**config.mk**
```make
export PLATFORM = ihp-sg13g2
export DESIGN_NAME = lector_memoria_ventana
export DESIGN_NICKNAME = d
export VERILOG_FILES = /design/src/rtl/lector_memoria_ventana_pkg.sv /design/src/rtl/lector_memoria_ventana_ffd.sv /design/src/rtl/lector_memoria_ventana.sv
export SDC_FILE = /design/constraint.sdc
export NUM_CORES = 1
export LEC_CHECK = 0
export CORE_MARGIN = 17
export CORE_UTILIZATION = 55
export CTS_CLUSTER_SIZE = 8
export DETAILED_ROUTE_END_ITERATION = 8
export DONT_BUFFER_PORTS = 1
export PLACE_DENSITY = 0.82
export SLEW_MARGIN = 10
export SYNTH_ARGS = -nofsm -noshare
export SYNTH_HDL_FRONTEND = slang
export SYNTH_SLANG_ARGS = --single-unit
```
**constraint.sdc**
```tcl
create_clock -name clk -period 2.7 [get_ports clk]
set_clock_uncertainty 0.05 [all_clocks]
set_input_delay 0.135 -clock clk [delete_from_list [all_inputs] [get_ports clk]]
set_output_delay 0.135 -clock clk [all_outputs]
set_load 0.02 [all_outputs]
```
**src/rtl/lector_memoria_ventana_pkg.sv**
```systemverilog
// Shared constants for the windowed memory reader: FSM encodings and default sizing.
package lector_memoria_ventana_pkg;

    localparam logic [1:0] REPOSO   = 2'd0;
    localparam logic [1:0] LEYENDO  = 2'd1;
    localparam logic [1:0] DRENANDO = 2'd2;
    localparam logic [1:0] FIN      = 2'd3;

    localparam int unsigned PALABRAS_POR_BUFFER_DEF = 128;
    localparam int unsigned MAX_PENDIENTES_DEF      = 4;

endpackage

```
**src/rtl/lector_memoria_ventana_ffd.sv**
```systemverilog
// Enabled D register with asynchronous active-low clear, used to hold captured configuration.
module FlipFlopD_Habilitado #(
    parameter int unsigned ANCHO = 8
) (
    input  logic             i_clk,
    input  logic             i_reset,
    input  logic             i_habilitado,
    input  logic [ANCHO-1:0] i_d,
    output logic [ANCHO-1:0] o_q
);

    always_ff @(posedge i_clk or negedge i_reset) begin
        if (!i_reset) begin
            o_q <= '0;
        end else if (i_habilitado) begin
            o_q <= i_d;
        end
    end

endmodule

```
**src/rtl/lector_memoria_ventana.sv**
```systemverilog
// Streams a contiguous block of memory words into a rotating set of internal buffers,
// keeping at most MAX_PENDIENTES reads outstanding.
module lector_memoria_ventana
    import lector_memoria_ventana_pkg::*;
#(
    parameter int unsigned BITS_BUS_DATOS_INSTR = 21,
    parameter int unsigned BITS_BUFFERS         = 3,
    parameter int unsigned BITS_DATOS_MEM       = 32,
    parameter int unsigned PALABRAS_POR_BUFFER  = PALABRAS_POR_BUFFER_DEF,
    parameter int unsigned MAX_PENDIENTES       = MAX_PENDIENTES_DEF
) (
    input  logic                            clk,
    input  logic                            reset,
    input  logic                            inicio,
    input  logic [BITS_BUS_DATOS_INSTR-1:0] direccion_mem_inicio_imagen,
    input  logic [BITS_BUS_DATOS_INSTR-1:0] cantidad_lecturas_mem,
    input  logic [BITS_BUFFERS-1:0]         cantidad_buffers_internos,
    output logic [BITS_BUS_DATOS_INSTR-1:0] mem_direccion,
    output logic                            mem_solicitud,
    input  logic                            mem_aceptada,
    input  logic                            mem_dato_valido,
    input  logic [BITS_DATOS_MEM-1:0]       mem_dato,
    output logic [BITS_DATOS_MEM-1:0]       buffer_dato,
    output logic                            buffer_escritura,
    output logic [BITS_BUFFERS-1:0]         buffer_seleccion,
    output logic                            ocupado,
    output logic                            terminado
);

    localparam int unsigned BITS_PALABRAS =
        (PALABRAS_POR_BUFFER > 1) ? $clog2(PALABRAS_POR_BUFFER) : 1;
    localparam logic [BITS_PALABRAS-1:0] ULTIMA_PALABRA = BITS_PALABRAS'(PALABRAS_POR_BUFFER - 1);
    localparam logic [BITS_BUS_DATOS_INSTR-1:0] LIMITE_PENDIENTES =
        BITS_BUS_DATOS_INSTR'(MAX_PENDIENTES);

    logic [1:0]                      r_estado;
    logic [1:0]                      w_estado_sig;
    logic [BITS_BUS_DATOS_INSTR-1:0] r_emitidas;
    logic [BITS_BUS_DATOS_INSTR-1:0] r_recibidas;
    logic [BITS_PALABRAS-1:0]        r_palabras;
    logic [BITS_BUFFERS-1:0]         r_sel;
    logic [BITS_DATOS_MEM-1:0]       r_buffer_dato;
    logic                            r_buffer_escritura;
    logic [BITS_BUFFERS-1:0]         r_buffer_seleccion;

    logic [BITS_BUS_DATOS_INSTR-1:0] w_base;
    logic [BITS_BUS_DATOS_INSTR-1:0] w_cantidad;
    logic [BITS_BUFFERS-1:0]         w_buffers;
    logic [BITS_BUFFERS-1:0]         w_ultimo_buffer;
    logic [BITS_BUS_DATOS_INSTR-1:0] w_pendientes;
    logic                            w_captura;
    logic                            w_activo;
    logic                            w_aceptada;
    logic                            w_beat;

    assign w_captura = inicio && (r_estado == REPOSO);

    FlipFlopD_Habilitado #(.ANCHO(BITS_BUS_DATOS_INSTR)) u_ff_base (
        .i_clk        (clk),
        .i_reset      (reset),
        .i_habilitado (w_captura),
        .i_d          (direccion_mem_inicio_imagen),
        .o_q          (w_base)
    );

    FlipFlopD_Habilitado #(.ANCHO(BITS_BUS_DATOS_INSTR)) u_ff_cantidad (
        .i_clk        (clk),
        .i_reset      (reset),
        .i_habilitado (w_captura),
        .i_d          (cantidad_lecturas_mem),
        .o_q          (w_cantidad)
    );

    FlipFlopD_Habilitado #(.ANCHO(BITS_BUFFERS)) u_ff_buffers (
        .i_clk        (clk),
        .i_reset      (reset),
        .i_habilitado (w_captura),
        .i_d          (cantidad_buffers_internos),
        .o_q          (w_buffers)
    );

    // A buffer count of zero behaves as a single buffer.
    assign w_ultimo_buffer = (w_buffers == '0) ? '0 : w_buffers - BITS_BUFFERS'(1);

    assign w_pendientes  = r_emitidas - r_recibidas;
    assign w_activo      = (r_estado == LEYENDO) || (r_estado == DRENANDO);
    assign mem_solicitud = (r_estado == LEYENDO) && (r_emitidas < w_cantidad)
                           && (w_pendientes < LIMITE_PENDIENTES);
    assign w_aceptada    = mem_solicitud && mem_aceptada;
    assign w_beat        = mem_dato_valido && w_activo && (r_recibidas < w_cantidad);

    // Address is derived from the issued count, so it wraps naturally and cannot move during a stall.
    assign mem_direccion    = w_base + r_emitidas;
    assign buffer_dato      = r_buffer_dato;
    assign buffer_escritura = r_buffer_escritura;
    assign buffer_seleccion = r_buffer_seleccion;
    assign ocupado          = w_activo;
    assign terminado        = (r_estado == FIN);

    always_comb begin
        w_estado_sig = r_estado;
        case (r_estado)
            REPOSO: begin
                if (inicio) begin
                    w_estado_sig = (cantidad_lecturas_mem == '0) ? FIN : LEYENDO;
                end
            end
            LEYENDO: begin
                if (r_emitidas == w_cantidad) begin
                    w_estado_sig = DRENANDO;
                end
            end
            DRENANDO: begin
                if (r_recibidas == w_cantidad) begin
                    w_estado_sig = FIN;
                end
            end
            FIN:     w_estado_sig = REPOSO;
            default: w_estado_sig = REPOSO;
        endcase
    end

    always_ff @(posedge clk or negedge reset) begin
        if (!reset) begin
            r_estado           <= REPOSO;
            r_emitidas         <= '0;
            r_recibidas        <= '0;
            r_palabras         <= '0;
            r_sel              <= '0;
            r_buffer_dato      <= '0;
            r_buffer_escritura <= 1'b0;
            r_buffer_seleccion <= '0;
        end else begin
            r_estado           <= w_estado_sig;
            r_buffer_escritura <= w_beat;
            if (w_beat) begin
                r_buffer_dato      <= mem_dato;
                r_buffer_seleccion <= r_sel;
            end
            if (w_captura) begin
                r_emitidas  <= '0;
                r_recibidas <= '0;
                r_palabras  <= '0;
                r_sel       <= '0;
            end else begin
                if (w_aceptada) begin
                    r_emitidas <= r_emitidas + BITS_BUS_DATOS_INSTR'(1);
                end
                if (w_beat) begin
                    r_recibidas <= r_recibidas + BITS_BUS_DATOS_INSTR'(1);
                    if (r_palabras == ULTIMA_PALABRA) begin
                        r_palabras <= '0;
                        r_sel      <= (r_sel == w_ultimo_buffer) ? '0
                                                                 : r_sel + BITS_BUFFERS'(1);
                    end else begin
                        r_palabras <= r_palabras + BITS_PALABRAS'(1);
                    end
                end
            end
        end
    end

endmodule
```
# After elaboration in Yosys (flattened, before gate mapping)
# Cells that the tools add are included.
[op_classes]
add_sub_neg = 7
mul = 0
n_div = 0
magnitude_cmp = 3
n_eq_ne = 10
n_shift = 0
mux = 17
bitwise_logic = 0
reduce_logical = 15
[op_table]
columns = ["op", "count"]
rows = [
  ["$mux 21", 4],
  ["$add 21x1->21 const B", 2],
  ["$eq 21x21->1", 2],
  ["$lt 21x21->1", 2],
  ["$add 21x21->21", 1],
  ["$logic_not 21->1", 1],
  ["$lt 21x3->1 const B", 1],
  ["$mux 7", 3],
  ["$sub 21x21->21", 1],
  ["$mux 3", 5],
  ["$mux 2", 4],
  ["$pmux 2 s4", 1],
  ["$add 7x1->7 const B", 1],
  ["$eq 7x7->1 const B", 1],
  ["$logic_and 1x1->1", 6],
  ["$reduce_bool 2->1", 3],
  ["$eq 2x2->1 const B", 2],
  ["$ne 2x1->1 const B", 2],
  ["$add 3x1->3 const B", 1],
  ["$eq 3x3->1", 1],
  ["$logic_not 3->1", 1],
  ["$reduce_and 3->1", 1],
  ["$sub 3x1->3 const B", 1],
  ["$eq 2x1->1 const B", 1],
  ["other kinds (4)", 4],
]
[totals]
ff_bits = 135
latch_bits = 0
ram_bits = 0
romBits = 0
in_bits = 82
output_inout_bits = 60
word_cells = 63
memories = 0

# Depth between registers and ports, before layout
# Gate-level depths: netlist (run 1).
[depth]
word_depth = 7
ltp_mapped = 16
mapped_depth_nobuf = 12

# Cells and area by module
# A second synthesis (run 1) with hierarchy kept.
[hier_totals]
hier_cells = 1025
hier_area_um2 = 16176.6
[modules_own_cells]
columns = ["module", "n_inst", "cells_each", "area_per_inst_um2", "seq_area_each_um2"]
rows = [
  ["lector_memoria_ventana", 1, 931, 12970.6, 4409.0],
  ["FlipFlopD_Habilitado (u_ff_base ...)", 2, 44, 1502.3, 1028.8],
  ["FlipFlopD_Habilitado (u_ff_buffers)", 1, 6, 201.4, 147.0],
]

# Worst setup path before layout (run 1)
# No wires, ideal clock.
[synth_timing]
path_kind = "flip-flop to flip-flop"
start = "register r_recibidas[1]"
end = "register r_emitidas[9]"
setup_ns = 0.122
t_arrival_ns = 2.223
t_required_ns = 2.528
setup_slack_ns = 0.306
stages_incl_launch_ff = 17
n_path_buf = 4
period_less_slack_ns = 2.394
path_cell_list = "dfrbpq_1 buf_8 nand3b_1 a221oi_1 o21ai_1 a221oi_1 or4_1 buf_8 nand3_1 a21o_1 a221oi_1 nand4_1 or2_1 buf_4 buf_8 nor3_2 mux2_1"
[synth_between]
elab_chain_len = 5
[synth_lines]
columns = ["item", "line", "rtl"]
rows = [
  ["from (decl)", "lector_memoria_ventana.sv:39", "logic [BITS_BUS_DATOS_INSTR-1:0] r_recibidas;"],
  ["from (signal assigned)", "lector_memoria_ventana.sv:150", "r_recibidas <= r_recibidas + BITS_BUS_DATOS_INSTR'(1);"],
  ["$sub 21x21->21", "lector_memoria_ventana.sv:85", "assign w_pendientes = r_emitidas - r_recibidas;"],
  ["$lt 21x3->1", "lector_memoria_ventana.sv:88", "&& (w_pendientes < LIMITE_PENDIENTES);"],
  ["$logic_and 1x1->1", "lector_memoria_ventana.sv:88", ""],
  ["$logic_and 1x1->1", "lector_memoria_ventana.sv:89", "assign w_aceptada = mem_solicitud && mem_aceptada;"],
  ["$reduce_bool 2->1 (no line)", "--", ""],
  ["to (signal assigned)", "lector_memoria_ventana.sv:147", "r_emitidas <= r_emitidas + BITS_BUS_DATOS_INSTR'(1);"],
  ["to (decl)", "lector_memoria_ventana.sv:38", "logic [BITS_BUS_DATOS_INSTR-1:0] r_emitidas;"],
]
# Every way passes these cells.
# A chain may end at the register's enable or synchronous reset.

# Worst setup path in the final report (run 1)
[layout_timing]
start = "register r_emitidas[0]"
end = "register r_emitidas[19]"
[layout_between]
elab_chain_len = 5
elab_cells_between_ends = 10
classes_between = "2 x add/sub; 2 x order compare; 2 x mux; 4 x reduce/logical"
[layout_lines]
columns = ["item", "line"]
rows = [
  ["$sub 21x21->21 or $lt 21x21->1 (tied branches)", "lector_memoria_ventana.sv:85, lector_memoria_ventana.sv:87"],
  ["$lt 21x3->1 or $logic_and 1x1->1 (tied branches)", "lector_memoria_ventana.sv:88, lector_memoria_ventana.sv:87"],
  ["$logic_and 1x1->1", "lector_memoria_ventana.sv:88"],
  ["$logic_and 1x1->1", "lector_memoria_ventana.sv:89"],
  ["$reduce_bool 2->1 (no line)", "--"],
]
# Several ways; a longest one is shown, not always the timed one. The select of a mux whose other input is x is not followed.

==> out/results.txt, run 1 <==
status = complete, but fails checks
failing checks = max-fanout violations
non-filler cells, final = 1283
FF+latch count, synth = 135
Initial Util = 0.566
RSZ-0062 raised after global routing = yes
max-fanout violation count = 1
via count = 8579
fraction of layout instances using a drive strength above 1 = 0.0795
Post-Route WL = 38300 um
Final setup viols = 0
DRT Metal2 WL = 19600 um
Remaining Overflow, GRT = 0
final-report max-slew violation count = 0
initial antenna violation count = 0
Max Fclk = 0.383 GHz
die area = 0.0435 sq mm
number of global-route vias before repair = 8211
Placed Cells = 1105
Core Footprint = 0.0296 sq mm
die width = 209 um
nets = 1360
Worst slew margin = 0.804
Slowest cell on crit path = a221oi_1
critical path type = reg2reg
post-route ant nets = 0
Pre-Repair DR Iteration Count = 5
Cells after Synth = 1121
1st-iter DRT viols = 574
CTS tree = built
WL Metal4 = 2050 um
Ys Warns = 1
GP Congestion = 0.517
Arr. time, crit path = 2810 ps
clock sinks = 135
CTS Buf Count = 49
synthesized area per cell = 15.0 sq um
Area Overhead vs Synth = 18.6%
Worst setup SP type = flip-flop
Syn Std Cell Area = 0.0168 sq mm
top_reg_cell synth = dfrbpq_1
Overall Power = 0.00951 W
vias per cell = 6.69
tap cells = 0
I/O Pins = 142
fin crit period = 2610 ps
leakage = 756 nW
Metal3 wire length = 16600 um
Worst path most repeated cell = a221oi_1
Crit. End Element = flip-flop
Max Cap Viol = 0
final worst path period share = 0.967
Worst-Skew Late Latency = 370 ps
Critical Path RT = 2900 ps
Synth Net Count = 1203
worst slew pin tran = 492 ps
All-Layer GR Usage = 0.113
largest net degree at the start of global routing = 69
# rows = 45
Critical Path Fanout Max = 5
Worst IR Drop VDD = 5.58 mV
IO Port Bufs = 0
clk root buf = buf_8
die height = 209 um
global-route wire length before repair = 56700 um
Worst path top cell family by delay = simple AND/OR/NAND/NOR gates
Seq/Total Area, Yosys = 0.394
Worst Hold Class = in2reg
Final Hold Vio Count = 0
CTS Buffer Depth = 3
H-tree levels = 5
CP max stage delay = 250 ps
Power Density = 478 mW/mm^2
Buf/Inv on CP = 3
hpwl dp = 26400 um
clk slew on worst S/H paths = 30 ps
Residual DRC = 0
post-synthesis cell type count = 32
diode count = 0
Critical Path, Cell by Cell = nand3b_1 -> a221oi_1 -> o21ai_1 -> a221oi_1 -> buf_1 -> o21ai_1 -> buf_2 -> nor2_1 -> a221oi_1 -> nor3_1 -> nand4_1 -> or2_2 -> buf_8 -> nor3_2 -> mux2_1
Avg WL per Cell = 29.8 um
## logic make-up after synthesis
kind of cell	share of synthesized area
buf+inv	0.0589
mux	0.0822
flops	0.394
simple gates	0.245
compound gates	0.129
xor+xnor	0.0908
## registers in the layout, summed over array words and instances (netlist names)
register and cells:
r_palabras 7, r_emitidas 21, r_recibidas 21, buffer_escritura 1
u_ff_buffers.o_q 3, u_ff_base.o_q 21, r_estado 2, u_ff_cantidad.o_q 21
buffer_seleccion 3, buffer_dato 32, r_sel 3
## layout make-up
class,instances,area [sq um]
Multi-Input combinational cell,854,9270
Sequential cell,135,6620
Fill cell,1398,9730
Inverter,43,236
Clock buffer,49,1500
Timing Repair Buffer,195,2230
Clock inverter,7,38.1
## power breakdown
| part | total (W) | switching [W] | internal (W) |
|---|---|---|---|
| logic | 0.00273 | 0.00147 | 0.00126 |
| registers | 0.00425 | 0.000635 | 0.00361 |
| clock network | 0.00253 | 0.000762 | 0.00176 |
## synth_stat cells (2+ instances only)
library cell | n | area, sq um
dfrbpq_1 | 135 | 6610
nor2_1 | 89 | 646
inv_1 | 42 | 229
nand3b_1 | 5 | 63.5
nor4_1 | 16 | 174
and3_1 | 14 | 178
buf_2 | 10 | 90.7
xnor2_1 | 69 | 1000
mux2_1 | 76 | 1380
nand2_1 | 98 | 711
and2_1 | 30 | 272
nor2b_1 | 33 | 299
or4_1 | 5 | 72.6
and4_1 | 6 | 87.1
xor2_1 | 36 | 523
or2_1 | 20 | 181
buf_1 | 73 | 530
o21ai_1 | 95 | 862
nand4_1 | 25 | 272
a22oi_1 | 16 | 174
nor3_2 | 2 | 32.7
or3_1 | 9 | 114
nand3_1 | 36 | 327
a21oi_1 | 52 | 472
a21oi_2 | 7 | 102
a21o_1 | 19 | 241
buf_8 | 5 | 118
nor3_1 | 22 | 200
nand2b_1 | 52 | 472
a221oi_1 | 22 | 319
## cell usage in the layout, fill, tap and decap left out, types with 9 or more instances in the layout
cell type and n:
and3_1 14, nor3_1 22, mux2_1 76, buf_16 16, buf_8 35, nand2b_1 50
a22oi_1 16, nor2b_1 32, buf_1 95, xnor2_1 69, buf_2 14, a221oi_1 22
o21ai_1 95, nor4_1 13, a21oi_1 46, or2_1 18, and2_1 30, nand4_1 25
or3_1 9, dfrbpq_1 129, inv_1 49, a21o_1 19, nand2_1 98, nand3_1 36
nor2_1 85, xor2_1 36, a21oi_2 13, dlygate4sd3_1 81
## stage by stage
stage / TNS, ps / setup slack [ps] / util / instance area, sq um / hold slack (ps)
6_report: 0 / 89.6 / 0.672 / 19900 / 27.8
5_1_grt: -403 / -67.9 / 0.672 / 19900 / 32.9
4_1_cts: 0 / 14.7 / 0.656 / 19500 / 5.16
3_5_place_dp: 0 / 138 / 0.559 / 16600 / 185
3_3_place_gp: 0 / 227 / 0.559 / 16600 / 182
2_1_floorplan: 0 / 306 / - / 16800 / 181
## per-layer routing
metal   part of all wire  vias up  track usage
Metal5                 0        -            0
Metal4             0.053        0      0.00531
Metal3              0.43      309        0.175
Metal2              0.51     4015        0.282
Metal1                 -     4255            -
## repair_timing
item                       CTS  global route
hold endpoints to repair   149             0
hold buffers                81             0
pin swaps                    1            27
gates resized for setup      2            39
setup buffers                2            17
setup endpoints to repair    4            27
## worst min-delay path, cell delays in order
cell     delay [ps]
or4_1            60
nor4_1           70
nand4_1          70
nand3_1          60
## final timing paths
path	slack, ps	from	end	depth (start not counted)
setup / recovery	90	r_emitidas[0]$_DFFE_PN0P_	r_emitidas[19]$_DFFE_PN0P_	15
hold reg to reg	270	u_ff_base.o_q[20]$_DFFE_PN0P_	u_ff_base.o_q[20]$_DFFE_PN0P_	1
hold / removal	30	cantidad_lecturas_mem[1]	r_estado[1]$_DFFE_PN0P_	4
max in group asynchronous	1510	reset	buffer_dato[31]$_DFFE_PN0P_	5
min in group asynchronous	460	reset	u_ff_cantidad.o_q[20]$_DFFE_PN0P_	2
setup reg to reg	90	r_emitidas[0]$_DFFE_PN0P_	r_emitidas[19]$_DFFE_PN0P_	15
Note: power is estimated with default switching activity, not from simulation.
==> run 2, diff against run 1 <==
--- a/config.mk
+++ b/config.mk
@@ -7,2 +7,3 @@
 export LEC_CHECK = 0
+export BUFFER_PORTS_ARGS = -buffer_cell sg13g2_buf_2
 export CORE_MARGIN = 17
@@ -11,4 +12,3 @@
 export DETAILED_ROUTE_END_ITERATION = 8
-export DONT_BUFFER_PORTS = 1
-export PLACE_DENSITY = 0.82
+export PLACE_DENSITY = 0.88
 export SLEW_MARGIN = 10
--- a/constraint.sdc
+++ b/constraint.sdc
@@ -4,2 +4,2 @@
 set_output_delay 0.135 -clock clk [all_outputs]
-set_load 0.02 [all_outputs]
+set_load 0.005 [all_outputs]
==> run 2 against run 1 <==
Effect of this change:
- the flow still finishes with violations (max-fanout violations)
- power rose by 0.38%
- sequential share of layout area fell by 1.8 points
- worst setup slack got worse by 77 ps
- final cell count rose by 10%
- via count rose by 6.7%
- flip-flop and latch count did not move
- cell area rose by 5.7%
- worst hold slack improved by 38 ps
- combinational power rose by 6%
- first-iteration DRC count fell by 1.9%
- clock power barely moved
- register-to-register slack got worse by 80 ps
- largest cell class unchanged
- largest power group unchanged
- highest routed layer is now Metal5
==> out/results.txt, run 2 (synthesized netlist as in run 1, its figures left out) <==
critical path type = reg2reg
Critical Path RT = 2880 ps
Initial Util = 0.566
number of flip-flops in the largest register = 32
vias per cell = 6.46
H-tree levels = 5
Arr. time, crit path = 2870 ps
Worst-Skew Late Latency = 370 ps
Max Cap Viol = 0
tap cells = 0
status = complete, but fails checks
Worst Setup SP = r_emitidas[0]$_DFFE_PN0P_
Setup WS post-layout = 12.9 ps
die height = 209 um
nets = 1494
Worst setup SP type = flip-flop
Pre-Repair DR Iteration Count = 4
Max Fclk = 0.372 GHz
max-fanout violation count = 1
fraction of layout instances using a drive strength above 1 = 0.159
GP Congestion = 0.507
largest net degree at the start of global routing = 17
IO Port Bufs = 141
Overall Power = 0.00954 W
All-Layer GR Usage = 0.118
1st-iter DRT viols = 563
worst slew pin tran = 417 ps
fin util = 0.710
Worst Hold Class = in2async
leakage = 715 nW
fin crit period = 2690 ps
r2r startpoint = r_emitidas[0]$_DFFE_PN0P_
most frequent cells in the layout = buf_2 (147), dfrbpq_1 (129), buf_1 (100)
die area = 0.0435 sq mm
failing checks = max-fanout violations
# fillers = 1285
global-route wire length before repair = 59800 um
die width = 209 um
final-report max-slew violation count = 0
via count = 9151
Setup TNS = 0 ps
Remaining Overflow, GRT = 0
Crit. End Element = flip-flop
clock sinks = 135
Core Footprint = 0.0296 sq mm
CTS Buf Count = 49
# rows = 45
diode count = 0
non-filler cells, final = 1417
Post-Route WL = 39300 um
Area Overhead vs Synth = 25.4%
Residual DRC = 0
post-route ant nets = 0
clk slew on worst S/H paths = 20 ps
Placed Cells = 1266
Final setup viols = 0
number of global-route vias before repair = 8929
final worst path period share = 0.995
initial antenna violation count = 0
post-place setup slack = 70.1 ps
Worst IR Drop VDD = 8.21 mV
CTS Buffer Depth = 3
Critical Path Fanout Max = 8
I/O Pins = 142
Final Hold Vio Count = 0
hpwl dp = 28100 um
Power Density = 454 mW/mm^2
commonest non-fill, non-tap cell in the layout = buf_2
Avg WL per Cell = 27.8 um
clk root buf = buf_8
Worst slew margin = 0.834
CTS tree = built
## run 2: cell count changes in the layout (fill, tap and decap cells not counted), moves of 2 or more
cell           before  now
nand2b_1           50   52
buf_1              95  100
a21oi_2            13   11
dlygate4sd3_1      81   79
buf_2              14  147
nand2b_2            2    0
a21oi_1            46   48
## run 2: final timing paths
check                      depth (start not counted)  slack, ps                           endpoint
min reg2reg                                        1        270         buffer_dato[2]$_DFFE_PN0P_
min in group clk                                   6        200         buffer_escritura$_DFF_PN0_
max reg2reg                                       15         10         r_emitidas[16]$_DFFE_PN0P_
max                                               15         10         r_emitidas[16]$_DFFE_PN0P_
max in group asynchronous                          4       1870  u_ff_cantidad.o_q[20]$_DFFE_PN0P_
min                                                2         70          r_palabras[5]$_DFFE_PN0P_
## run 2: power breakdown
| part | internal, W | total (W) | switching [W] |
|---|---|---|---|
| clock network | 0.00176 | 0.00252 | 0.000761 |
| registers | 0.00361 | 0.00412 | 0.000510 |
| logic | 0.00146 | 0.00290 | 0.00144 |
## run 2: metal layers
metal	up-vias	routed length [um]	track usage
Metal3	342	16500	0.178
Metal1	4532	-	-
Metal4	6	1910	0.00470
Metal5	-	26	0
Metal2	4271	21000	0.302
## run 2: stage by stage
stage / area [sq um] / hold WS [ps]
5_1_grt: 21000 / 46.6
3_3_place_gp: 18000 / 245
6_report: 21000 / 65.5
2_1_floorplan: 16800 / 181
3_5_place_dp: 18000 / 252
4_1_cts: 20800 / 44.6
## run 2: timing repair
action,in CTS,in global routing
pin swaps,1,17
setup buffers,2,14
resized for setup,2,22
setup endpoints to repair,4,28
hold buffers,79,0
hold endpoints to repair,81,0
## run 2: layout make-up
cell class | count | area, sq um | share of cell area
Clock buffer | 49 | 1500 | 0.0715
Clock inverter | 7 | 38.1 | 0.00181
Inverter | 43 | 236 | 0.0112
Multi-Input combinational cell | 854 | 9230 | 0.439
Sequential cell | 135 | 6620 | 0.315
Timing Repair Buffer | 329 | 3400 | 0.162
## run 2: critical path, stage by stage, from the launching register on
cell,delay [ps]
dfrbpq_1,220
nand3b_1,180
a221oi_1,220
o21ai_1,150
a221oi_1,260
buf_1,140
buf_1,80
xor2_1,100
a221oi_1,80
a21o_1,140
a221oi_1,150
nand4_1,170
or2_2,240
buf_1,150
or3_1,180
a21oi_2,70
==> run 3, diff against run 2 <==
- PLACE_DENSITY: 0.88 -> 0.81
==> run 3 against run 2 <==
Effect of this change:
- the flow still finishes with violations (max-fanout violations)
- maximum frequency is 2.6% higher
- cell area down 0.11%
- sequential share of layout area barely moved
- die area unchanged
- routed wire length is 1.8% lower
- largest power group unchanged
==> out/results.txt, run 3 (synthesized netlist as in run 1, its figures left out) <==
Max Cap Viol = 0
commonest non-fill, non-tap cell in the layout = buf_2
nets = 1497
largest net degree at the start of global routing = 17
most frequent cells in the layout = buf_2 (149), dfrbpq_1 (135), buf_1 (102)
Worst slew margin = 0.821
leakage = 709 nW
Hold EP = u_ff_base.o_q[18]$_DFFE_PN0P_
Pre-Repair DR Iteration Count = 5
clk slew on worst S/H paths = 30 ps
Area Overhead vs Synth = 25.3%
CTS Buffer Depth = 3
number of flip-flops in the largest register = 32
Final Hold Vio Count = 0
Seq pwr share = 0.435
die area = 0.0435 sq mm
Initial Util = 0.566
Critical Path, Cell by Cell = nand3b_1 -> a221oi_1 -> o21ai_1 -> a221oi_1 -> buf_1 -> xor2_1 -> a221oi_1 -> a21o_1 -> a221oi_1 -> nand4_1 -> or2_1 -> buf_2 -> buf_1 -> or3_1 -> a21oi_2
fraction of layout instances using a drive strength above 1 = 0.151
Worst path most repeated cell = a221oi_1
clock sinks = 135
min-delay src = direccion_mem_inicio_imagen[18]
Worst-Skew Late Latency = 380 ps
Combinational Power Share = 0.298
Power Density = 451 mW/mm^2
failing checks = max-fanout violations
GP Congestion = 0.531
via count = 8896
post-place setup slack = 60.0 ps
Residual DRC = 0
Worst Hold Class = in2reg
Setup WS post-layout = 80.6 ps
tap cells = 0
clk root buf = buf_8
fin util = 0.709
Remaining Overflow, GRT = 0
diode count = 0
Clock power frac = 0.267
hold depth = 4
vias per cell = 6.26
Sw Share = 0.282
fin crit period = 2620 ps
H-tree levels = 5
Crit. End Element = flip-flop
Worst IR Drop VDD = 9.77 mV
CTS tree = built
Core Footprint = 0.0296 sq mm
global-route wire length before repair = 59300 um
RR Endpoint = r_emitidas[14]$_DFFE_PN0P_
# rows = 45
initial antenna violation count = 0
Worst Setup SP = r_emitidas[0]$_DFFE_PN0P_
Critical Path Fanout Max = 8
status = complete, but fails checks
path depth of the worst reg2reg path = 15
multi-input gate area in the final layout = 0.00921 sq mm
All-Layer GR Usage = 0.117
dpl cell area = 0.0180 sq mm
r2r startpoint = r_emitidas[0]$_DFFE_PN0P_
Sequential cell area = 0.00661 sq mm
WHS = 245 ps
# fillers = 1323
Critical Path RT = 2910 ps
die width = 209 um
Slowest cell on crit path = a221oi_1
internal power = 0.00680 W
die height = 209 um
number of global-route vias before repair = 8711
post-route cell area = 0.0210 sq mm
max-fanout violation count = 1
CP max stage delay = 290 ps
I/O Pins = 142
worst slew pin tran = 448 ps
Max Fclk = 0.382 GHz
final worst path period share = 0.970
Avg WL per Cell = 27.2 um
final-report max-slew violation count = 0
IO Port Bufs = 141
Worst R2R Setup Slack = 80 ps
CTS Buf Count = 49
Post-Route WL = 38600 um
Worst setup SP type = flip-flop
hpwl dp = 27700 um
1st-iter DRT viols = 550
post-route ant nets = 0
critical path type = reg2reg
Arr. time, crit path = 2830 ps
Placed Cells = 1268
non-filler cells, final = 1420
P_sw = 0.00267 W
Final setup viols = 0
-- run 3: worst max-delay path by stage --
stage,to,slack (ps),cells after the start
2_1_floorplan,r_emitidas[9]$_DFFE_PN0P_,310,16
3_3_place_gp,r_emitidas[14]$_DFFE_PN0P_,210,14
3_5_place_dp,r_emitidas[14]$_DFFE_PN0P_,60,14
4_1_cts,r_emitidas[14]$_DFFE_PN0P_,60,14
5_1_grt,r_emitidas[14]$_DFFE_PN0P_,-80,15
6_report,r_emitidas[14]$_DFFE_PN0P_,80,15
-- run 3: worst max-delay path, delay by kind of cell (launching register included) --
family                    cells  cell delay (ps)
AOI/OAI and AO/OA             7             1090
xor gates and xnor gates      1              110
and+or+nand+nor               4              700
buffers and inverters         3              360
DFF                           1              210
-- run 3: layer usage --
metal   track usage  wire length [um]  up-vias
Metal1            -                 -     4530
Metal2        0.298             20400     4075
Metal3        0.177             16400      287
Metal4      0.00787              1840        4
Metal5            0                30        -
-- run 3: layout make-up --
type,instances,area share
clock buffer,49,0.0716
timing repair buffer,332,0.162
multi-input combinational,854,0.438
inverter,43,0.0112
clock inverter,7,0.00181
sequential,135,0.315
-- run 3: through the flow --
| step | TNS (ps) | total power (W) |
|---|---|---|
| 2_1_floorplan | 0 | 0.00596 |
| 3_3_place_gp | 0 | 0.00668 |
| 3_5_place_dp | 0 | 0.00676 |
| 4_1_cts | 0 | 0.00938 |
| 5_1_grt | -607 | 0.00994 |
| 6_report | 0 | 0.00947 |
-- run 3: repair_timing --
item,CTS,global route
hold buffers,80,0
resized for setup,0,11
cloned,0,0
endpoints found under the hold margin,84,0
setup buffers,2,14
pin swaps,1,13
setup endpoints to repair,2,27
-- run 3: power by group through the flow --
stage	Clock [W]	Sequential [W]	Combinational (W)
6_report	0.00253	0.00412	0.00282
2_1_floorplan	0	0.00383	0.00213
4_1_cts	0.00253	0.00410	0.00274
3_3_place_gp	0	0.00408	0.00259
5_1_grt	0.00264	0.00419	0.00311
3_5_place_dp	0	0.00411	0.00264
